--- src/rtl/fetch_ctrl.sv ---
// Purpose: instruction-fetch sequencer. It drives nextPC/StallF, runs the imem request handshake,
//          parks a fetched word while decode is stalled, and applies exception/branch/jump redirects.
// Latency: 0 cycles with a zero-wait memory (InstrF is combinational from imem_rdata); a miss adds one cycle per imem wait cycle.
// Backpressure: StallD parks a returned word in the hold buffer with the PC held. StallF holds the PC while a request is outstanding.
module fetch_ctrl #(
    parameter logic [31:0] RESET_PC   = 32'h00400020,
    parameter logic [31:0] EXC_VECTOR = 32'h80000180
) (
    input  logic        clk,
    input  logic        reset,
    input  logic [31:0] currPC,
    output logic [31:0] nextPC,
    output logic        StallF,
    input  logic        StallD,
    input  logic        PCSrcD,
    input  logic [31:0] PCBranchD,
    input  logic        JumpD,
    input  logic [31:0] PCJumpD,
    input  logic        ExcE,
    output logic        imem_req,
    output logic [31:0] imem_addr,
    input  logic        imem_ready,
    input  logic [31:0] imem_rdata,
    output logic [31:0] InstrF,
    output logic        InstrValidF,
    output logic        FlushD
);

    // Controller states
    localparam logic [2:0] S_RST   = 3'd0;
    localparam logic [2:0] S_FETCH = 3'd1;
    localparam logic [2:0] S_WAIT  = 3'd2;
    localparam logic [2:0] S_HOLD  = 3'd3;
    localparam logic [2:0] S_DRAIN = 3'd4;

    // Redirect priority levels; a larger value wins
    localparam logic [1:0] PRI_NONE = 2'd0;
    localparam logic [1:0] PRI_JMP  = 2'd1;
    localparam logic [1:0] PRI_BR   = 2'd2;
    localparam logic [1:0] PRI_EXC  = 2'd3;

    logic [2:0]  state;
    logic [2:0]  state_nxt;
    logic [31:0] hold_dat;      // word parked while decode is stalled
    logic [31:0] hold_nxt;
    logic [31:0] tgt_q;         // redirect target waiting for a miss to drain
    logic [31:0] tgt_nxt;
    logic [1:0]  tgt_pri_q;     // priority of the latched target
    logic [1:0]  tgt_pri_nxt;
    logic [31:0] addr_q;        // address of the outstanding request
    logic [31:0] addr_nxt;

    logic [1:0]  redir_pri;
    logic [31:0] redir_tgt;
    logic        redir;
    logic [31:0] pc_plus4;

    assign pc_plus4 = currPC + 32'd4;
    assign redir    = (redir_pri != PRI_NONE);

    // Select the winning redirect. Decode-stage redirects are ignored while decode is stalled.
    always_comb begin
        redir_pri = PRI_NONE;
        redir_tgt = currPC;
        if (ExcE) begin
            redir_pri = PRI_EXC;
            redir_tgt = EXC_VECTOR;
        end else if (!StallD && PCSrcD) begin
            redir_pri = PRI_BR;
            redir_tgt = PCBranchD;
        end else if (!StallD && JumpD) begin
            redir_pri = PRI_JMP;
            redir_tgt = PCJumpD;
        end
    end

    // Next-state and output decode. Reset overrides everything combinationally, so a
    // response arriving in a reset cycle is never seen. The RST state behaves like FETCH
    // once reset drops, so the first fetch issues on the first cycle out of reset.
    always_comb begin
        state_nxt   = state;
        hold_nxt    = hold_dat;
        tgt_nxt     = tgt_q;
        tgt_pri_nxt = tgt_pri_q;
        addr_nxt    = addr_q;
        nextPC      = currPC;
        StallF      = 1'b1;
        FlushD      = 1'b0;
        imem_req    = 1'b0;
        imem_addr   = currPC;
        InstrF      = 32'd0;
        InstrValidF = 1'b0;

        if (reset) begin
            nextPC      = RESET_PC;
            StallF      = 1'b0;
            FlushD      = 1'b1;
            state_nxt   = S_RST;
            hold_nxt    = 32'd0;
            tgt_nxt     = 32'd0;
            tgt_pri_nxt = PRI_NONE;
            addr_nxt    = 32'd0;
        end else begin
            case (state)
                S_RST, S_FETCH, S_WAIT: begin
                    imem_req  = 1'b1;
                    // While waiting, the PC is frozen; the registered address keeps the request stable regardless
                    imem_addr = (state == S_WAIT) ? addr_q : currPC;
                    addr_nxt  = imem_addr;
                    InstrF    = imem_rdata;
                    if (redir) begin
                        if (imem_ready) begin
                            // Word belongs to the wrong path: drop it and redirect now
                            nextPC    = redir_tgt;
                            StallF    = 1'b0;
                            FlushD    = 1'b1;
                            state_nxt = S_FETCH;
                        end else begin
                            // Request cannot be cancelled; remember where to go once it lands
                            tgt_nxt     = redir_tgt;
                            tgt_pri_nxt = redir_pri;
                            state_nxt   = S_DRAIN;
                        end
                    end else if (imem_ready && !StallD) begin
                        InstrValidF = 1'b1;
                        nextPC      = pc_plus4;
                        StallF      = 1'b0;
                        state_nxt   = S_FETCH;
                    end else if (imem_ready) begin
                        hold_nxt  = imem_rdata;
                        state_nxt = S_HOLD;
                    end else begin
                        state_nxt = S_WAIT;
                    end
                end

                S_HOLD: begin
                    InstrF = hold_dat;
                    if (redir) begin
                        // Parked word is wrong-path: discard it
                        nextPC    = redir_tgt;
                        StallF    = 1'b0;
                        FlushD    = 1'b1;
                        state_nxt = S_FETCH;
                    end else begin
                        InstrValidF = 1'b1;
                        if (!StallD) begin
                            nextPC    = pc_plus4;
                            StallF    = 1'b0;
                            state_nxt = S_FETCH;
                        end
                    end
                end

                S_DRAIN: begin
                    imem_req  = 1'b1;
                    imem_addr = addr_q;
                    // A newer redirect of equal or higher priority supersedes the latched one
                    if (redir && (redir_pri >= tgt_pri_q)) begin
                        tgt_nxt     = redir_tgt;
                        tgt_pri_nxt = redir_pri;
                    end
                    if (imem_ready) begin
                        nextPC      = tgt_nxt;
                        StallF      = 1'b0;
                        FlushD      = 1'b1;
                        tgt_pri_nxt = PRI_NONE;
                        state_nxt   = S_FETCH;
                    end
                end

                default: begin
                    state_nxt = S_RST;
                end
            endcase
        end
    end

    // State, hold buffer, latched redirect target and outstanding address
    always_ff @(posedge clk) begin
        if (reset) begin
            state     <= S_RST;
            hold_dat  <= 32'd0;
            tgt_q     <= 32'd0;
            tgt_pri_q <= PRI_NONE;
            addr_q    <= 32'd0;
        end else begin
            state     <= state_nxt;
            hold_dat  <= hold_nxt;
            tgt_q     <= tgt_nxt;
            tgt_pri_q <= tgt_pri_nxt;
            addr_q    <= addr_nxt;
        end
    end

endmodule

--- config.mk ---
export PLATFORM = ihp-sg13g2
export DESIGN_NAME = fetch_ctrl
export DESIGN_NICKNAME = d
export VERILOG_FILES = /design/src/rtl/fetch_ctrl.sv
export SDC_FILE = /design/constraint.sdc
export NUM_CORES = 1
export LEC_CHECK = 0
export BUFFER_PORTS_ARGS = -buffer_cell sg13g2_buf_2
export CAP_MARGIN = 20
export CORE_UTILIZATION = 56
export DETAILED_ROUTE_END_ITERATION = 10
export HOLD_SLACK_MARGIN = 0.12
export PLACE_DENSITY = 0.89
export SLEW_MARGIN = 20
export SYNTH_ARGS = -nofsm -noshare
export SYNTH_HDL_FRONTEND = slang
export SYNTH_SLANG_ARGS = --single-unit
--- constraint.sdc ---
create_clock -name clk -period 1.7 [get_ports clk]
set_input_delay 0 -clock clk [delete_from_list [all_inputs] [get_ports clk]]
set_output_delay 0 -clock clk [all_outputs]
set_load 0.02 [all_outputs]
Yosys cells after proc, flatten, opt, wreduce, memory -nomap -nowiden. Index checks and enable logic that the tools add are counted.

Register bits: 101. Input bits: 135. Output and inout bits: 100. Logic and storage cells: 87.

Add/subtract/negate cells: 1. Order comparisons: 1. Eq/ne operators: 9. Multiplexer cells: 55. Bitwise operators: 2. Reductions and logical operators: 14.

Operators with widths (number): 32-bit 2-to-1 mux (16); 32-bit case mux with 2 select lines (3); 32-bit case mux with 3 select lines (1); 32-bit by 3-bit adder with 32-bit output (second input constant) (1); 1-bit 2-to-1 mux (18); 3-bit 2-to-1 mux (5); 2-bit 2-to-1 mux (7); 3-bit case mux with 3 select lines (1); 4-bit AND reduction (2); 3-bit by 2-bit equality test with 1-bit output (second input constant) (2); 2-bit inequality test (second input constant) (3); 3-bit inequality test (second input constant) (2); 1-bit case mux with 3 select lines (2); 1-bit logical AND (4); 2-bit case mux with 2 select lines (1); 2-bit nonzero test (2); 4-bit OR reduction (1); 3-bit by 1-bit equality test with 1-bit output (second input constant) (1); 3-bit equality test (second input constant) (1); 3-bit zero test (1); 3-bit AND reduction (1); 3-bit OR reduction (1); 2-bit >= comparator (1); 1-bit NOT (2); other kinds (3) (3).

Longest topological paths before layout.
Depth in word-level cells: 11. Mapped depth: 11. Depth with buffers taken out: 6.

Least setup slack after synthesis. No wires, ideal clock.

Path kind: register to register. Start point: register state[1]. End point: register tgt_q[22]. Library setup time: 0.122 ns. Arrival time: 1.120 ns. Required time: 1.578 ns. Setup slack: 0.458 ns. Cell stages (with the launch flop): 10. Path buffers: 4. Clock period less this slack: 1.242 ns. Cells stage by stage: dfrbpq_1 buf_2 and2_1 buf_4 nor4_1 a21o_1 buf_8 buf_8 mux2_1 nor2_1.

Cells in the longest elaborated chain, start to end: 4. Elaborated cells on any way between the ends: 10. Those cells by class: eq/ne: 5; mux: 1; reduce/logical: 4.

Ends and longest elaborated chain: start: declaration (RTL line 42) `logic [2:0] state;`; start signal: assignment (RTL line 188) `state <= state_nxt;`; 3-bit by 2-bit equality test with 1-bit output, or another cell as far along (RTL line 104) `case (state)`; 3-bit OR reduction (RTL line 104); 2-bit inequality test (no line) / 2-bit nonzero test (equally long branches); 3-bit AND reduction (no line); end signal: assignment (RTL line 190) `tgt_q <= tgt_nxt;`; end: declaration (RTL line 46) `logic [31:0] tgt_q;`.

Several ways; a longest one is shown, not always the timed one. A chain may end at the register's enable or synchronous reset.

Worst setup path in the final report.
Start point: register state[2]. End point: register tgt_q[30].

The elaborated chain is that of the path after synthesis.

==> reports/qor.txt <==
Status: finished, violations left
Failing checks: max-fanout violations
RSZ-0062 raised after global routing: yes
Yosys top cell by area: dfrbpq_1
Final Worst Setup Slack: 0.000214 ns
Launch point of the worst path: state[2]
TritonCTS clock tree: done
# Max-Cap Violations: 0
Port buffer count: 234
Number of global-route vias before repair: 9,933
Drt pass-1 iters: 5
Post-DP Area: 17,400 sq um
Register area share after synthesis: 33.1%
Peak supply drop: 0.00907 V
Max-fanout violation count: 1
Worst skew pair latency: 0.30 ns
FP Rows: 42
Library cells used by synthesis: 36
First-pass GRT wire length: 72,100 um
Htree depth: 4
DRC: 0
Wirelength per Cell: 30.3 um
Synthesized area: 15,000 sq um
Vias/cell: 6.51
CP Max Fanout: 8
Worst-margin pin slew: 0.414 ns
DP Wirelength: 35,000 um
Area delta synth->final: 36.2%
Setup WS pre-CTS: 0.185 ns
Leakage Power: 516 nW
Final Max Tran Viols: 0
Core area: 25,800 sq um
Synth top area cells: dfrbpq_1 (33%), nand2_1 (13%), a21oi_1 (10%), mux2_1 (8.1%), nor2_1 (4.4%)
Final Hold Vio Count: 0
CP Launch Type: flop
GRT overflow: 0
Crit path time final: 1.70 ns
Power per cell area: 353 nW/um^2
Clk slew on worst S/H paths: 0.03 ns
Ant diodes: 0
Worst Path Arrival: 1.88 ns
Initial antenna violation count: 0
Proportion of layout cells with a drive suffix above 1: 19.9%
Avg Cell Area, Syn: 13.1 sq um
Final Setup Violations: 0
Final Cell Area: 20,400 sq um
Die Ht: 198 um
HP Class: in2reg
Period utilization: 100%
Gp weighted congestion: 0.590
Total GRT Usage: 16.1%
Die area: 39,400 sq um
FF+latch count, synth: 101
Nets@finish: 1,763
Largest net degree at the start of global routing: 17
WS Path Type: reg2reg
Reg-to-reg critical path startpoint: state[2]
Yosys top cell area share: 33.1%
Final WL: 49,600 um
Initial Util: 57.9%
Post-route ant nets: 0
WP data required: 1.88 ns
Cts bufs inserted: 17
Relative slew slack: 83.5%
Routed via count: 10,700
Root Buffer: buf_8
Clk sink count: 101
Die width: 198 um
Commonest cells after routing, fill and taps aside: nand2_1 (257), buf_2 (257), a21oi_1 (159), buf_1 (131), dlygate4sd3_1 (104)
Io pins: 235
Hold wc startpoint: PCJumpD[28]
Clock skew: 0.00402 ns
F_max: 0.588 GHz
Tap Cells: 0
CTS Buffer Depth: 2
First DRT Iteration DRCs: 1,062
Critical Path End Type: flop
Syn Inst Count: 1,137
Synth warn: 1
per-layer routing:
metal	vias up	share of wire [%]	global-route usage [%]	routed length, um
Metal3	876	42	24.1	21000
Metal2	4931	45	39.3	22400
Metal1	4826	-	-	-
Metal4	31	12	2.64	5940
Metal5	-	0.56	0.0893	280
layout make-up:
type	count	area (sq um)
multi-input cells	870	8510
fillers	1019	5470
repair buffers	501	5160
flip-flops and latches	101	4960
clock buffers	17	749
tie cells	101	733
inverters	36	198
clock inverters	11	59.9
flip-flops by register name (all words and copies together), names as in the netlist:
| name | cells |
|---|---|
| state | 3 |
| tgt_pri_q | 2 |
| addr_q | 32 |
| hold_dat | 32 |
| tgt_q | 32 |
power by group:
group / internal (W) / switching [W] / total, W
Sequential: 0.00340 / 0.0000570 / 0.00345
Clock: 0.00143 / 0.000758 / 0.00219
Combinational: 0.000669 / 0.000872 / 0.00154
Total: 0.00549 / 0.00169 / 0.00718
worst max-delay path, stage by stage, from the launching register on:
cell and delay [ns]:
dfrbpq_2 0.24, nand2b_1 0.11, buf_1 0.13, nor2_1 0.11, a21o_1 0.16, buf_8 0.10
buf_1 0.13, and3_1 0.15, dlygate4sd3_1 0.39, nor3_1 0.05
kinds of logic after synthesis:
group | Yosys count | share of synthesized area, %
AOI/OAI and AO/OA | 280 | 18.8
DFF | 101 | 33.1
xor gates and xnor gates | 10 | 0.971
other | 1 | 0.0485
buffers and inverters | 165 | 10.9
and+or+nand+nor | 511 | 27.8
muxes | 69 | 8.40
synth_stat cells:
| master | instances |
|---|---|
| a22oi_1 | 35 |
| or2_1 | 12 |
| nor4_2 | 3 |
| nor2b_1 | 8 |
| a221oi_1 | 31 |
| and2_1 | 20 |
| or4_1 | 2 |
| buf_16 | 1 |
| mux2_2 | 2 |
| and3_1 | 10 |
| xnor2_1 | 10 |
| a21oi_2 | 2 |
| buf_2 | 27 |
| inv_1 | 35 |
| nor2_1 | 90 |
| nand2b_1 | 19 |
| nand4_1 | 10 |
| or3_1 | 3 |
| nand3b_1 | 4 |
| buf_1 | 70 |
| buf_8 | 20 |
| o21ai_1 | 41 |
| and4_1 | 3 |
| a21o_1 | 6 |
| nor4_1 | 5 |
| nor3_1 | 34 |
| a21oi_1 | 165 |
| inv_2 | 1 |
| nand3_1 | 25 |
| nor3_2 | 1 |
| nand2_1 | 261 |
| mux2_1 | 67 |
| buf_4 | 11 |
| tiehi | 1 |
| dfrbpq_1 | 101 |
| nor2_2 | 1 |
stage by stage:
stage | instances | power, W | utilization (%) | hold WS, ns | setup TNS (ns)
floorplan | 1237 | 0.00431 | - | 0.106 | 0
global placement | 1479 | 0.00470 | 67.5 | 0.177 | 0
detailed placement | 1479 | 0.00474 | 67.5 | 0.183 | 0
CTS | 1618 | 0.00707 | 77.5 | 0.142 | 0
global route | 1637 | 0.00739 | 78.8 | 0.161 | -0.319
finish | 1637 | 0.00718 | 78.8 | 0.165 | 0
what timing repair did:
| item | in CTS | in global routing |
|---|---|---|
| hold buffers | 104 | 0 |
| setup buffers | 7 | 20 |
| gates cloned | 0 | 0 |
| endpoints found under the hold margin | 96 | 0 |
| gates resized for setup | 12 | 44 |
| setup endpoints to repair | 27 | 75 |
| pin swaps | 2 | 21 |
worst paths after layout:
path | end | slack (ns) | cells after the start
setup / recovery | tgt_q[30] | 0.0002 | 9
setup reg to reg | tgt_q[30] | 0.0002 | 9
hold / removal | tgt_q[28] | 0.16 | 6
hold reg to reg | hold_dat[10] | 0.30 | 2
No activity file was read; power rests on OpenSTA's default activity.
